==> config.mk <==
export PLATFORM = ihp-sg13g2
export DESIGN_NAME = muldiv_seq
export DESIGN_NICKNAME = d
export VERILOG_FILES = /design/src/rtl/muldiv_seq.sv
export SDC_FILE = /design/constraint.sdc
export NUM_CORES = 1
export LEC_CHECK = 0
export BUFFER_PORTS_ARGS = -buffer_cell sg13g2_buf_2
export CAP_MARGIN = 5
export CORE_ASPECT_RATIO = 0.6
export CORE_UTILIZATION = 40
export CTS_BUF_LIST = sg13g2_buf_2
export DETAILED_ROUTE_END_ITERATION = 10
export GPL_ROUTABILITY_DRIVEN = 0
export PLACE_DENSITY = 0.6
export SLEW_MARGIN = 15
export SYNTH_ARGS = -nofsm -noshare
export SYNTH_HDL_FRONTEND = slang
export SYNTH_SLANG_ARGS = --single-unit
==> constraint.sdc <==
create_clock -name clk -period 2.65 [get_ports clk]
set_clock_uncertainty 0.05 [all_clocks]
set_input_delay 0.1325 -clock clk [delete_from_list [all_inputs] [get_ports clk]]
set_output_delay 0.1325 -clock clk [all_outputs]
set_load 0.005 [all_outputs]
==> src/rtl/muldiv_seq.sv <==
// Iterative RV32M multiply/divide sequencer for the execute stage.
// One shared shift-add / restoring-subtract datapath, N_BITS iterations.
module muldiv_seq #(
    parameter int N_BITS = 32
) (
    input  logic              clk,
    input  logic              rst_n,
    input  logic              req_vld,
    input  logic [2:0]        req_op,
    input  logic [N_BITS-1:0] op1,
    input  logic [N_BITS-1:0] op2,
    input  logic              squash_in,
    output logic              stall_req,
    output logic              res_vld,
    output logic [N_BITS-1:0] result
);

    localparam int CW = $clog2(N_BITS) + 1;

    localparam logic [1:0] S_IDLE = 2'd0;
    localparam logic [1:0] S_BUSY = 2'd1;
    localparam logic [1:0] S_DONE = 2'd2;

    localparam logic [CW-1:0]     LAST    = CW'(N_BITS - 1);
    localparam logic [N_BITS-1:0] INT_MIN = {1'b1, {(N_BITS-1){1'b0}}};

    logic [1:0]        state;
    logic [CW-1:0]     cnt;
    logic [2:0]        op_q;
    logic [N_BITS-1:0] mag1;
    logic [N_BITS-1:0] mag2;
    logic              neg1;
    logic              neg2;
    logic              raw_q;
    logic [N_BITS-1:0] hi;
    logic [N_BITS-1:0] lo;
    logic [N_BITS-1:0] result_q;

    logic              accept;
    logic              is_div;
    logic              sgn1;
    logic              sgn2;
    logic              s1;
    logic              s2;
    logic [N_BITS-1:0] a1;
    logic [N_BITS-1:0] a2;
    logic              div_zero;
    logic              div_ovf;

    logic [N_BITS:0]   mul_sum;
    logic [N_BITS-1:0] rem_sh;
    logic [N_BITS-1:0] dif;
    logic              bw;
    logic              take;
    logic [N_BITS-1:0] nxt_hi;
    logic [N_BITS-1:0] nxt_lo;

    logic [2*N_BITS-1:0] prod_f;
    logic [N_BITS-1:0]   quo_f;
    logic [N_BITS-1:0]   rem_f;
    logic [N_BITS-1:0]   res_fix;

    // Request decode: signedness, magnitudes and divide corner cases
    always_comb begin
        accept   = (state == S_IDLE) && req_vld && !squash_in;
        is_div   = req_op[2];
        sgn1     = (req_op == 3'b001) || (req_op == 3'b010) ||
                   (req_op == 3'b100) || (req_op == 3'b110);
        sgn2     = (req_op == 3'b001) || (req_op == 3'b100) ||
                   (req_op == 3'b110);
        s1       = sgn1 && op1[N_BITS-1];
        s2       = sgn2 && op2[N_BITS-1];
        a1       = s1 ? -op1 : op1;
        a2       = s2 ? -op2 : op2;
        div_zero = is_div && (op2 == '0);
        div_ovf  = is_div && !req_op[0] &&
                   (op1 == INT_MIN) && (&op2);
    end

    // One datapath iteration: shift-add for multiply, restoring step for divide
    always_comb begin
        mul_sum   = {1'b0, hi} + (lo[0] ? {1'b0, mag1} : '0);
        rem_sh    = {hi[N_BITS-2:0], lo[N_BITS-1]};
        {bw, dif} = {1'b0, rem_sh} - {1'b0, mag2};
        // a set top bit means the shifted remainder exceeds any divisor
        take      = hi[N_BITS-1] || !bw;
        if (op_q[2]) begin
            nxt_hi = take ? dif : rem_sh;
            nxt_lo = {lo[N_BITS-2:0], take};
        end else begin
            nxt_hi = mul_sum[N_BITS:1];
            nxt_lo = {mul_sum[0], lo[N_BITS-1:1]};
        end
    end

    // Sign fix and result select from registered state
    always_comb begin
        prod_f = (neg1 ^ neg2) ? -{hi, lo} : {hi, lo};
        quo_f  = (!raw_q && (neg1 ^ neg2)) ? -lo : lo;
        rem_f  = (!raw_q && neg1) ? -hi : hi;
        case (op_q)
            3'b000:  res_fix = prod_f[N_BITS-1:0];
            3'b001,
            3'b010,
            3'b011:  res_fix = prod_f[2*N_BITS-1:N_BITS];
            3'b100,
            3'b101:  res_fix = quo_f;
            default: res_fix = rem_f;
        endcase
    end

    // Handshake outputs; result holds between valid cycles
    always_comb begin
        stall_req = accept || (state == S_BUSY);
        res_vld   = (state == S_DONE) && !squash_in;
        result    = res_vld ? res_fix : result_q;
    end

    // Sequencer FSM and operand/accumulator registers
    always_ff @(posedge clk or negedge rst_n) begin
        if (!rst_n) begin
            state    <= S_IDLE;
            cnt      <= '0;
            op_q     <= '0;
            mag1     <= '0;
            mag2     <= '0;
            neg1     <= 1'b0;
            neg2     <= 1'b0;
            raw_q    <= 1'b0;
            hi       <= '0;
            lo       <= '0;
            result_q <= '0;
        end else begin
            case (state)
                S_IDLE: begin
                    if (accept) begin
                        op_q <= req_op;
                        mag1 <= a1;
                        mag2 <= a2;
                        neg1 <= s1;
                        neg2 <= s2;
                        cnt  <= '0;
                        if (div_zero) begin
                            hi    <= op1;
                            lo    <= '1;
                            raw_q <= 1'b1;
                            state <= S_DONE;
                        end else if (div_ovf) begin
                            hi    <= '0;
                            lo    <= op1;
                            raw_q <= 1'b1;
                            state <= S_DONE;
                        end else begin
                            hi    <= '0;
                            lo    <= is_div ? a1 : a2;
                            raw_q <= 1'b0;
                            state <= S_BUSY;
                        end
                    end
                end
                S_BUSY: begin
                    if (squash_in) begin
                        state <= S_IDLE;
                    end else begin
                        hi  <= nxt_hi;
                        lo  <= nxt_lo;
                        cnt <= cnt + 1'b1;
                        if (cnt == LAST) begin
                            state <= S_DONE;
                        end
                    end
                end
                S_DONE: begin
                    if (!squash_in) begin
                        result_q <= res_fix;
                    end
                    state <= S_IDLE;
                end
                default: state <= S_IDLE;
            endcase
        end
    end

endmodule

### Word level (Yosys, flattened, before mapping)

Cells that the tools add are included.

| word-level totals | value |
|---|---|
| bits in registers | 174 |
| bits of input ports | 71 |
| output and inout port bits | 34 |
| logic and storage cells | 102 |

| operators by class | value |
|---|---|
| add/subtract/negate cells | 8 |
| eq/ne operators | 16 |
| mux-type cells | 32 |
| bitwise gates (word level) | 2 |
| reductions and logical operators | 33 |

Operators by type and width:

| operator | count |
|---|---|
| $mux 32 | 17 |
| $neg 32->32 | 4 |
| $pmux 32 s2 | 2 |
| $pmux 32 s3 | 1 |
| $mux 64 | 1 |
| $neg 64->64 | 1 |
| $add 32x32->33 | 1 |
| $sub 32x32->33 | 1 |
| $eq 32x32->1 const B | 1 |
| $logic_not 32->1 | 1 |
| $reduce_and 32->1 | 1 |
| $eq 3x3->1 const B | 4 |
| $mux 6 | 2 |
| $pmux 6 s2 | 1 |
| $logic_and 1x1->1 | 11 |
| $mux 2 | 5 |
| $eq 3x2->1 const B | 3 |
| $logic_or 1x1->1 | 7 |
| $add 6x1->6 const B | 1 |
| $eq 3x1->1 const B | 2 |
| $eq 6x5->1 const B | 1 |
| $reduce_and 2->1 | 3 |
| $logic_not 1->1 | 4 |
| $ne 2x2->1 const B | 2 |
| 13 further kinds | 14 |

### Longest topological paths before layout

Gate-level depths: netlist (run 1).

| logic depth | value |
|---|---|
| depth in word-level cells | 11 |
| mapped depth | 19 |
| mapped depth without buffers | 12 |

### Worst setup path after synthesis (run 1)

No wires, ideal clock.

| path | value |
|---|---|
| path kind | register to register |
| start point | register hi[3] |
| end point | register result_q[25] |
| library setup time | 0.143 ns |
| arrival | 2.102 ns |
| setup slack | 0.355 ns |
| stages on the path, launching flop included | 19 |
| path buffers | 6 |
| clock period less this slack | 2.295 ns |
| path through | dfrbpq_1 buf_4 buf_4 or4_1 buf_2 or4_1 buf_1 or2_1 buf_4 or3_1 buf_1 nor3_1 nand2_2 nor4_1 nor2_1 xnor2_1 o21ai_1 a21oi_1 o21ai_1 |

| on the way | value |
|---|---|
| word-level cells in the longest chain between the ends | 3 |
| elaborated cells between the ends (all ways) | 5 |

RTL lines:

| what | line | text |
|---|---|---|
| start, declared | 35 | `logic [N_BITS-1:0] hi;` |
| start signal, assigned | 144 | `hi <= op1;` |
| start signal, assigned | 165 | `hi <= nxt_hi;` |
| $neg 64->64 or $neg 32->32 (tied branches) | 98, 100 |  |
| $mux 64 or $mux 32 (tied branches) | 98, 100 |  |
| $pmux 32 s3 * | 101 | `case (op_q)` |
| end signal, assigned | 175 | `result_q <= res_fix;` |
| end, declared | 37 | `logic [N_BITS-1:0] result_q;` |

Every way passes the cells marked *; elsewhere a longest branch is shown, timed or not.
A chain may end at the register's enable or synchronous reset.

### Worst setup path after layout (run 1)

| path | value |
|---|---|
| start point | register lo[0] |
| end point | output result[26] |

| on the way | value |
|---|---|
| word-level cells in the longest chain between the ends | 4 |
| elaborated cells between the ends (all ways) | 6 |

RTL lines:

| what | line | text |
|---|---|---|
| start, declared | 36 | `logic [N_BITS-1:0] lo;` |
| start signal, assigned | 150 | `lo <= op1;` |
| start signal, assigned | 155 | `lo <= is_div ? a1 : a2;` |
| start signal, assigned | 166 | `lo <= nxt_lo;` |
| $neg 64->64 or $neg 32->32 (tied branches) | 98, 99 |  |
| $mux 64 or $mux 32 (tied branches) | 98, 99 |  |
| $pmux 32 s3 * | 101 |  |
| $mux 32 * | 116 | `result = res_vld ? res_fix : result_q;` |
| end, declared | 15 | `output logic [N_BITS-1:0] result` |

Marked as above.

==> impl_metrics.env, run 1 <==
export IMPL_status="complete, but fails checks"
export IMPL_violations="max-fanout violations, negative setup slack"
export IMPL_io_buffer_count=104
export IMPL_dp_final_hpwl_microns=79800
export IMPL_worstSetupPathType="flip-flop to output pin"
export IMPL_rsz0062_at_grt="yes"
export IMPL_maxCapViolCount=0
export IMPL_grt_max_degree=17
export IMPL_cp_arrival_ns=2.83
export IMPL_synth_area_leaders="dfrbpq_1 27%, o21ai_1 8.4%, xnor2_1 7.7%"
export IMPL_switchingPower_mw=5.57
export IMPL_slew_headroom=0.742
export IMPL_worstMarginPinSlew_ns=0.646
export IMPL_die_h_microns=254
export IMPL_yosys_area_top_type="dfrbpq_1"
export IMPL_pwr_share_clk=0.088
export IMPL_post_route_cells_drive_above_1_share=0.118
export IMPL_finalCritPeriodShare=1.14
export IMPL_synth_ff_latch_count=174
export IMPL_antenna_cells=0
export IMPL_syn_nets=2653
export IMPL_share_comb_of_total_power=0.548
export IMPL_worstPathMaxFanout=2
export IMPL_fmax_mhz=332
export IMPL_yosys_warnings=1
export IMPL_p_seq_frac=0.364
export IMPL_netlist_cell_type_count=40
export IMPL_gr_total_overflow=0
export IMPL_antenna_left=0
export IMPL_antenna_found_initial=1
export IMPL_cts_max_level=5
export IMPL_numCtsBuffers=49
export IMPL_syn_to_final_growth_pct=13.6
export IMPL_hold_viol_final=0
export IMPL_p_sw_frac=0.426
export IMPL_grt_pass1_vias=19600
export IMPL_synth_avg_cell_area_sq_um=12.3
export IMPL_critPathLaunchType="flip-flop"
export IMPL_rows=57
export IMPL_p_per_area_nw_per_um2=361
export IMPL_p_total_mw=13.1
export IMPL_cts_buffer_depth=3
export IMPL_grt_use_total=0.124
export IMPL_io_pins=105
export IMPL_drv_fanout=1
export IMPL_yosysTopAreaCellShare=0.268
export IMPL_fin_ws_ns=-0.364
export IMPL_seq_area_frac_synth=0.268
export IMPL_layout_cells_non_filler=2952
export IMPL_place_ws_ns=-0.320
export IMPL_grt_pass1_wl_microns=145000
export IMPL_required_ns=2.47
export IMPL_die_w_microns=399
export IMPL_drtIter0Drc=1539
export IMPL_slew_violations=0
export IMPL_rr_worst_depth=26
export IMPL_drt_total_wl_microns=99200
export IMPL_numPlacedInstances=2720
export IMPL_cts_sinks=174
export IMPL_hp_class="input port to flip-flop"
export IMPL_wl_per_cell_microns=33.6
export IMPL_taps=0
export IMPL_start_util=0.406
export IMPL_dr_pass1_iters=5
export IMPL_nNetsFinal=3011
export IMPL_cts_tree="built"
export IMPL_finalSetupViolCount=33
export IMPL_clkLatencyLatePin_ns=0.51
export IMPL_final_fill_count=4914
export IMPL_clockRootBuffer="buf_2"
export IMPL_synth_area_sq_um=31900
export IMPL_min_path_cells=7
export IMPL_coreArea_sq_um=78400
export IMPL_clk_pin_slew_worst_paths_ns=0.08
export IMPL_p_leak_nw=2790
export IMPL_via_per_inst=6.81
export IMPL_drc=0
export IMPL_timing_hold_ws_ns=0.122
export IMPL_peakVddDrop_mv=22.9
export IMPL_syn_inst=2582
export IMPL_vias=20100
export IMPL_layout_commonest_cell="buf_1"
export IMPL_min_period_ns=3.01
export IMPL_dieArea_sq_um=101000
export IMPL_layout_common_cells="398 x buf_1, 296 x o21ai_1, 255 x nand2_1, 232 x nor2_1, 214 x a21oi_1"
export IMPL_p_int_mw=7.51
export IMPL_endpoint_kind="output pin"
metal layers:
metal   vias to the layer above  track usage  wire [microns]  share of wire
Metal5                        -      0.00145             654         0.0066
Metal4                       55      0.00506            5880          0.059
Metal3                      945        0.225           48900           0.49
Metal2                     9491        0.268           43800           0.44
Metal1                     9600            -               -              -
cells in the mapped netlist:
master / n
nor3_1: 89
nor2_1: 239
xnor2_1: 170
nor3_2: 2
xor2_1: 58
buf_4: 27
and4_1: 3
a221oi_1: 80
and3_1: 16
nor2b_2: 2
nor2b_1: 47
o21ai_1: 296
nand3b_1: 12
or3_1: 21
a21o_1: 48
mux2_1: 35
nor4_2: 10
inv_2: 2
a21oi_2: 1
nor2_2: 2
nand2b_2: 1
or4_1: 16
a21oi_1: 241
and2_1: 50
inv_1: 78
or2_1: 23
and4_2: 1
nor4_1: 32
nand3_1: 55
a22oi_1: 57
nand2_2: 1
nand2b_1: 62
nand2_1: 257
buf_16: 1
nand4_1: 30
buf_2: 54
buf_8: 11
dfrbpq_1: 174
buf_1: 277
and2_2: 1
area by class of cell:
type / count / area (sq um) / area share
inverters: 80 / 445 / 0.0123
clock buffers: 49 / 445 / 0.0123
multi-input cells: 1958 / 20100 / 0.555
clock inverters: 14 / 76.2 / 0.00211
flip-flops and latches: 174 / 8540 / 0.236
repair buffers: 677 / 6590 / 0.182
per-stage QoR:
| stage | cell area, sq um | utilization | TNS, ns |
|---|---|---|---|
| 2_1_floorplan | 31900 | - | 0 |
| 3_3_place_gp | 32800 | 0.418 | -0.963 |
| 3_5_place_dp | 32800 | 0.418 | -1.31 |
| 4_1_cts | 35600 | 0.454 | -8.41 |
| 5_1_grt | 36200 | 0.462 | -17.09 |
| 6_report | 36200 | 0.462 | -7.91 |
critical path: stages, from the launching register on:
cell      delay, ns
dfrbpq_2       0.21
or3_1          0.17
or4_1          0.21
buf_8          0.10
nor4_2         0.16
buf_2          0.13
buf_1          0.08
buf_1          0.07
buf_1          0.08
buf_1          0.08
buf_1          0.07
buf_1          0.07
buf_1          0.07
buf_1          0.06
buf_1          0.07
buf_1          0.07
buf_1          0.06
buf_1          0.08
a21o_1         0.10
a21oi_1        0.06
nand2_1        0.05
a221oi_1       0.04
a21oi_1        0.13
buf_2          0.11
registers in the layout, indices dropped and copies added (netlist names), 2 cells and up:
register / flops
hi: 32
lo: 32
mag1: 32
mag2: 32
result_q: 32
cnt: 6
op_q: 3
state: 2
what timing repair did:
action | 4_1_cts | 5_1_grt
resized for setup | 72 | 73
hold buffers | 81 | 0
cloned | 0 | 0
pin swaps | 39 | 80
endpoints found under the setup margin | 38 | 66
hold endpoints to repair | 124 | 0
setup buffers | 70 | 54
power groups by stage:
| stage | clock (mW) | sequential, mW | combinational, mW |
|---|---|---|---|
| floorplan | 0 | 4.40 | 5.16 |
| global placement | 0 | 4.80 | 6.45 |
| finish | 1.15 | 4.77 | 7.17 |
| CTS | 1.13 | 4.74 | 6.82 |
| detailed placement | 0 | 4.81 | 6.55 |
| global route | 1.25 | 4.81 | 7.74 |
final timing paths:
kind / slack, ns / from / to
max in group asynchronous: 1.35 / rst_n / hi[16]
min: 0.12 / op1[2] / lo[3]
max reg2reg: -0.31 / lo[0] / result_q[18]
max: -0.36 / lo[0] / result[26]
min in group asynchronous: 0.25 / rst_n / hi[3]
min reg2reg: 0.26 / result_q[23] / result_q[23]
cells by family after synthesis:
| logic type | Yosys count | share of synthesized area |
|---|---|---|
| AND/OR/NAND/NOR | 972 | 0.266 |
| multiplexers | 35 | 0.0199 |
| XOR/XNOR | 228 | 0.104 |
| AO/OA/AOI/OAI | 723 | 0.228 |
| buffers and inverters | 450 | 0.114 |
| flip-flops | 174 | 0.268 |
No activity file was read; power rests on OpenSTA's default activity.
==> run 2, diff against run 1 <==
REMOVE_ABC_BUFFERS = 1   (was unset)
SLEW_MARGIN = 20   (was 15)
==> run 2 against run 1 <==
Net effect:
- the run still ends with max-fanout violations, negative setup slack unresolved
- global-route usage rose by 0.44 points
- design area increased by 2.1%
- register-to-register slack about the same
- combinational power grew 7.7%
- via count increased by 1.2%
- setup slack better by 0.046 ns
- routed wire length grew 4.3%
- sequential share of layout area is 0.45 points lower
- cell count is 2.2% higher
- sequential power about the same
- first-iteration DRC count grew 0.45%
- largest cell class unchanged
==> impl_metrics.env, run 2 (same netlist as run 1, synthesis figures left out) <==
export IMPL_die_h_microns=254
export IMPL_post_route_cells_drive_above_1_share=0.130
export IMPL_fin_ws_ns=-0.318
export IMPL_required_ns=2.47
export IMPL_status="complete, but fails checks"
export IMPL_p_seq_frac=0.349
export IMPL_fmax_mhz=337
export IMPL_wl_per_cell_microns=34.3
export IMPL_rsz0062_at_grt="yes"
export IMPL_antenna_cells=0
export IMPL_pwr_share_clk=0.086
export IMPL_dr_pass1_iters=5
export IMPL_p_sw_frac=0.434
export IMPL_grt_pass1_wl_microns=149000
export IMPL_drtIter0Drc=1546
export IMPL_io_buffer_count=104
export IMPL_p_total_mw=13.7
export IMPL_min_period_ns=2.97
export IMPL_finalSetupViolCount=36
export IMPL_slew_violations=0
export IMPL_grt_max_degree=17
export IMPL_grt_use_total=0.129
export IMPL_p_per_area_nw_per_um2=370
export IMPL_finalCritPeriodShare=1.12
export IMPL_worstSetupPathType="flip-flop to output pin"
export IMPL_violations="max-fanout violations, negative setup slack"
export IMPL_wirelength_metal2_microns=41800
export IMPL_drt_total_wl_microns=103000
export IMPL_hold_viol_final=0
export IMPL_gr_total_overflow=0
export IMPL_layout_common_cells="442 x buf_1, 296 x o21ai_1, 255 x nand2_1, 230 x nor2_1, 219 x buf_2"
export IMPL_antenna_found_initial=1
export IMPL_drc=0
export IMPL_vias=20300
export IMPL_cp_arrival_ns=2.79
export IMPL_clkLatencyLatePin_ns=0.54
export IMPL_worstPathMaxFanout=6
export IMPL_syn_to_final_growth_pct=16.0
export IMPL_cts_buffer_depth=3
export IMPL_io_pins=105
export IMPL_dp_final_hpwl_microns=83200
export IMPL_p_int_mw=7.73
export IMPL_rows=57
export IMPL_clockRootBuffer="buf_2"
export IMPL_maxCapViolCount=0
export IMPL_peakVddDrop_mv=7.08
export IMPL_coreArea_sq_um=78400
export IMPL_grt_pass1_vias=19700
export IMPL_p_leak_nw=2760
export IMPL_cts_sinks=174
export IMPL_worstMarginPinSlew_ns=0.613
export IMPL_critPathLaunchType="flip-flop"
export IMPL_dr_wl_metal4_microns=5730
export IMPL_start_util=0.406
export IMPL_clk_pin_slew_worst_paths_ns=0.09
export IMPL_antenna_left=0
export IMPL_min_path_cells=5
export IMPL_via_per_inst=6.74
export IMPL_hp_class="input port to flip-flop"
export IMPL_cts_max_level=5
export IMPL_nNetsFinal=3076
export IMPL_rr_worst_depth=24
export IMPL_slew_headroom=0.756
export IMPL_die_w_microns=399
export IMPL_tns_ns=-7.25
export IMPL_endpoint_kind="output pin"
export IMPL_rrSetupSlack_ns=-0.30
export IMPL_drv_fanout=1
export IMPL_final_fill_count=4881
export IMPL_cts_tree="built"
export IMPL_taps=0
export IMPL_layout_commonest_cell="buf_1"
export IMPL_share_comb_of_total_power=0.565
export IMPL_timing_hold_ws_ns=0.0619
export IMPL_wl_metal3_microns=54700
export IMPL_switchingPower_mw=5.93
export IMPL_numCtsBuffers=49
export IMPL_dieArea_sq_um=101000
-- run 2: cell types whose count changed in the layout (fill, tap and decap cells not counted), moves of 3 or more --
cell      previous run  this run
inv_2                5         2
nor3_1              76        72
a21oi_2             28        42
a21oi_1            214       200
buf_8               16        27
dfrbpq_2             9        16
buf_2              207       219
dfrbpq_1           165       158
nor3_2              15        19
inv_1               89        92
buf_1              398       442
-- run 2: power groups by stage --
stage	logic, mW	clock network [mW]	registers [mW]
after global routing	8.23	1.26	4.80
after global placement	6.70	0	4.79
after floorplan	3.85	0	5.04
after CTS	7.07	1.14	4.74
final	7.72	1.17	4.77
after detailed placement	6.81	0	4.81
-- run 2: area by class of cell --
cell class                 instances  area, sq um  area share
clock buffer                      49          445      0.0120
timing repair buffer             742         7240       0.196
multi-input combinational       1958        20200       0.547
sequential                       174         8550       0.231
clock inverter                    14         76.2     0.00206
inverter                          80          439      0.0119
-- run 2: layer usage --
| metal | up-vias | GRT usage | part of all wire |
|---|---|---|---|
| Metal4 | 99 | 0.00436 | 0.055 |
| Metal2 | 9520 | 0.251 | 0.40 |
| Metal3 | 964 | 0.252 | 0.53 |
| Metal1 | 9741 | - | - |
| Metal5 | - | 0.00451 | 0.013 |
-- run 2: timing repair --
action,CTS,global route
endpoints found under the hold margin,121,1
setup buffers,82,49
resized for setup,81,99
setup endpoints to repair,41,58
pin swaps,70,79
hold buffers,79,1
-- run 2: final timing paths --
kind,startpoint,end
max,hi[0],result[28]
min,op2[20],lo[20]
max reg2reg,lo[0],result_q[17]
min reg2reg,result_q[2],result_q[2]
max in group asynchronous,rst_n,mag2[10]
min in group asynchronous,rst_n,mag1[31]
-- run 2: worst max-delay path, cell delays in order, from the launching register on --
cell	delay (ns)
dfrbpq_2	0.24
or4_1	0.25
or4_1	0.30
nor4_2	0.19
nand4_1	0.13
buf_2	0.13
nor2_2	0.07
nand2b_1	0.08
buf_4	0.10
buf_1	0.08
o21ai_1	0.11
a22oi_1	0.12
a21oi_1	0.10
a221oi_1	0.09
o21ai_1	0.16
buf_2	0.12
-- run 2: through the flow --
step                      utilization  instance area (sq um)  setup slack [ns]  std cells
final                           0.471                  37000            -0.318       3017
after global routing            0.471                  37000            -0.505       3017
after CTS                       0.459                  36000            -0.239       2982
after detailed placement        0.423                  33200           -0.0980       2762
after global placement          0.423                  33200           -0.0662       2762
after floorplan                     -                  28700             -2.67       2212
==> run 3, diff against run 2 <==
==> constraint.sdc (replaced) <==
create_clock -name clk -period 2.65 [get_ports clk]
set_clock_uncertainty 0.05 [all_clocks]
set_input_delay 0.53 -clock clk [delete_from_list [all_inputs] [get_ports clk]]
set_output_delay 0.53 -clock clk [all_outputs]
set_load 0.005 [all_outputs]
==> run 3 against run 2 <==
Net effect:
- the flow still finishes with violations (max-fanout violations, negative setup slack)
- non-clock buffer count rose by 98
- clock-buffer cell count unchanged
- setup slack got worse by 0.51 ns
- sequential cell count stayed put
- critical path depth is 2 higher
- critical path type unchanged
- largest cell class unchanged
==> impl_metrics.env, run 3 (same netlist as run 1, synthesis figures left out) <==
export IMPL_tns_ns=-22.96
export IMPL_antenna_cells=0
export IMPL_fmax_mhz=288
export IMPL_min_period_ns=3.48
export IMPL_place_area_sq_um=34700
export IMPL_antenna_found_initial=1
export IMPL_endpoint_kind="output pin"
export IMPL_gr_total_overflow=0
export IMPL_min_path_cells=3
export IMPL_violations="max-fanout violations, negative setup slack"
export IMPL_cp_arrival_ns=2.90
export IMPL_maxCapViolCount=0
export IMPL_share_comb_of_total_power=0.578
export IMPL_fin_ws_ns=-0.827
export IMPL_worstSetupPathType="flip-flop to output pin"
export IMPL_cts_tree="built"
export IMPL_drc=0
export IMPL_hp_class="input port to flip-flop"
export IMPL_via_per_inst=6.69
export IMPL_drt_total_wl_microns=106000
export IMPL_dp_final_hpwl_microns=85400
export IMPL_p_per_area_nw_per_um2=372
export IMPL_cp_depth=17
export IMPL_drtIter0Drc=1698
export IMPL_rrSetupSlack_ns=-0.80
export IMPL_worstMarginPinSlew_ns=0.564
export IMPL_r2r_start="hi[3]"
export IMPL_slew_headroom=0.775
export IMPL_path_cells="or4_1, or4_1, nor4_2, nand4_1, buf_4, nor2_2, nand2b_1, buf_4, buf_8, nor4_2, nor2_2, xnor2_1, o21ai_1, a21oi_2, o21ai_1, buf_1, buf_2"
export IMPL_grt_pass1_vias=20500
export IMPL_start_util=0.406
export IMPL_layout_common_cells="575 x buf_1, 296 x o21ai_1, 255 x nand2_1, 242 x buf_2, 228 x nor2_1"
export IMPL_fin_area_sq_um=37200
export IMPL_syn_to_final_growth_pct=16.7
export IMPL_layout_commonest_cell="buf_1"
export IMPL_p_seq_frac=0.339
export IMPL_io_pins=105
export IMPL_antenna_left=0
export IMPL_p_total_mw=13.8
export IMPL_peakVddDrop_mv=16.6
export IMPL_dr_wl_metal4_microns=6430
export IMPL_min_to="hi[11]"
export IMPL_die_w_microns=399
export IMPL_rows=57
export IMPL_p_leak_nw=2740
export IMPL_dr_pass1_iters=5
export IMPL_cp_top_family="simple AND/OR/NAND/NOR gates"
export IMPL_worstPathMaxFanout=3
export IMPL_hold_start="op1[11]"
export IMPL_required_ns=2.07
export IMPL_io_buffer_count=104
export IMPL_status="complete, but fails checks"
export IMPL_dieArea_sq_um=101000
export IMPL_final_fill_count=4880
export IMPL_wirelength_metal2_microns=42700
export IMPL_grt_max_degree=17
export IMPL_nNetsFinal=3174
export IMPL_rsz0062_at_grt="yes"
export IMPL_cp_num_buf_inv=5
export IMPL_rr_worst_depth=31
export IMPL_clkLatencyLatePin_ns=0.52
export IMPL_p_sw_frac=0.433
export IMPL_vias=20800
export IMPL_p_int_mw=7.84
export IMPL_coreArea_sq_um=78400
export IMPL_switchingPower_mw=5.98
export IMPL_place_ws_ns=-0.223
export IMPL_numCtsBuffers=49
export IMPL_clockRootBuffer="buf_2"
export IMPL_finalCritPeriodShare=1.31
export IMPL_clk_pin_slew_worst_paths_ns=0.09
export IMPL_die_h_microns=254
export IMPL_crit_path_top_delay_cell="or4_1"
export IMPL_hold_viol_final=0
export IMPL_timing_hold_ws_ns=0.183
export IMPL_cts_sinks=174
export IMPL_drv_fanout=1
export IMPL_r2r_end="result_q[31]"
export IMPL_wl_per_cell_microns=33.9
export IMPL_grt_use_total=0.132
export IMPL_post_route_cells_drive_above_1_share=0.135
export IMPL_cts_buffer_depth=3
export IMPL_cpPeakStageDelay_ns=0.29
export IMPL_pwr_share_clk=0.083
export IMPL_critPathLaunchType="flip-flop"
export IMPL_worstSetupStartpoint="hi[3]"
export IMPL_finalSetupViolCount=59
export IMPL_wl_metal3_microns=55000
export IMPL_slew_violations=0
export IMPL_taps=0
export IMPL_grt_pass1_wl_microns=153000
export IMPL_cts_max_level=5
export IMPL_cts_hold_buffers=0
==> run 3: cell count changes in the layout (fill, tap and decap cells not counted), moves of 3 or more <==
cell,previous run,this run
buf_1,442,575
buf_2,219,242
buf_4,16,23
buf_8,27,44
dfrbpq_1,158,170
dfrbpq_2,16,4
dlygate4sd3_1,80,0
nor3_1,72,75
nor3_2,19,16
==> run 3: worst max-delay path by stage <==
stage	slack (ns)	endpoint
final	-0.83	result[31]
after global routing	-1.03	result[28]
after CTS	-0.65	result[29]
after detailed placement	-0.22	state[0]
after global placement	-0.19	state[0]
after floorplan	-3.01	hi[17]
==> run 3: final cells by class <==
type	count	area, sq um	share of cell area
Inverter	80	443	0.0119
Clock buffer	49	445	0.0120
Timing Repair Buffer	840	7520	0.202
Clock inverter	14	76.2	0.00205
Multi-Input combinational cell	1958	20200	0.542
Sequential cell	174	8530	0.229
==> run 3: timing repair <==
action / 4_1_cts / 5_1_grt
setup buffers: 135 / 63
pin swaps: 71 / 103
resized for setup: 92 / 103
setup endpoints to repair: 42 / 69
==> run 3: per-layer routing <==
layer | up-vias | part of all wire | track usage
Metal1 | 9939 | - | -
Metal2 | 9710 | 0.40 | 0.258
Metal3 | 1119 | 0.52 | 0.254
Metal4 | 77 | 0.061 | 0.00793
Metal5 | - | 0.014 | 0.00558
==> run 3: power groups by stage <==
stage / clock network (mW) / registers (mW) / logic, mW
after floorplan: 0 / 5.04 / 3.85
after global placement: 0 / 4.71 / 7.08
after detailed placement: 0 / 4.73 / 7.24
after CTS: 1.12 / 4.67 / 7.46
after global routing: 1.24 / 4.73 / 8.52
final: 1.15 / 4.69 / 7.99
==> run 3: worst min-delay path, stage by stage <==
cell	delay [ns]
buf_2	0.09
nand2_1	0.04
a221oi_1	0.06
==> run 3: per-stage QoR <==
stage	util	std cells
finish	0.474	3115
global placement	0.442	2931
CTS	0.467	3123
global route	0.474	3115
detailed placement	0.442	2931
floorplan	-	2212
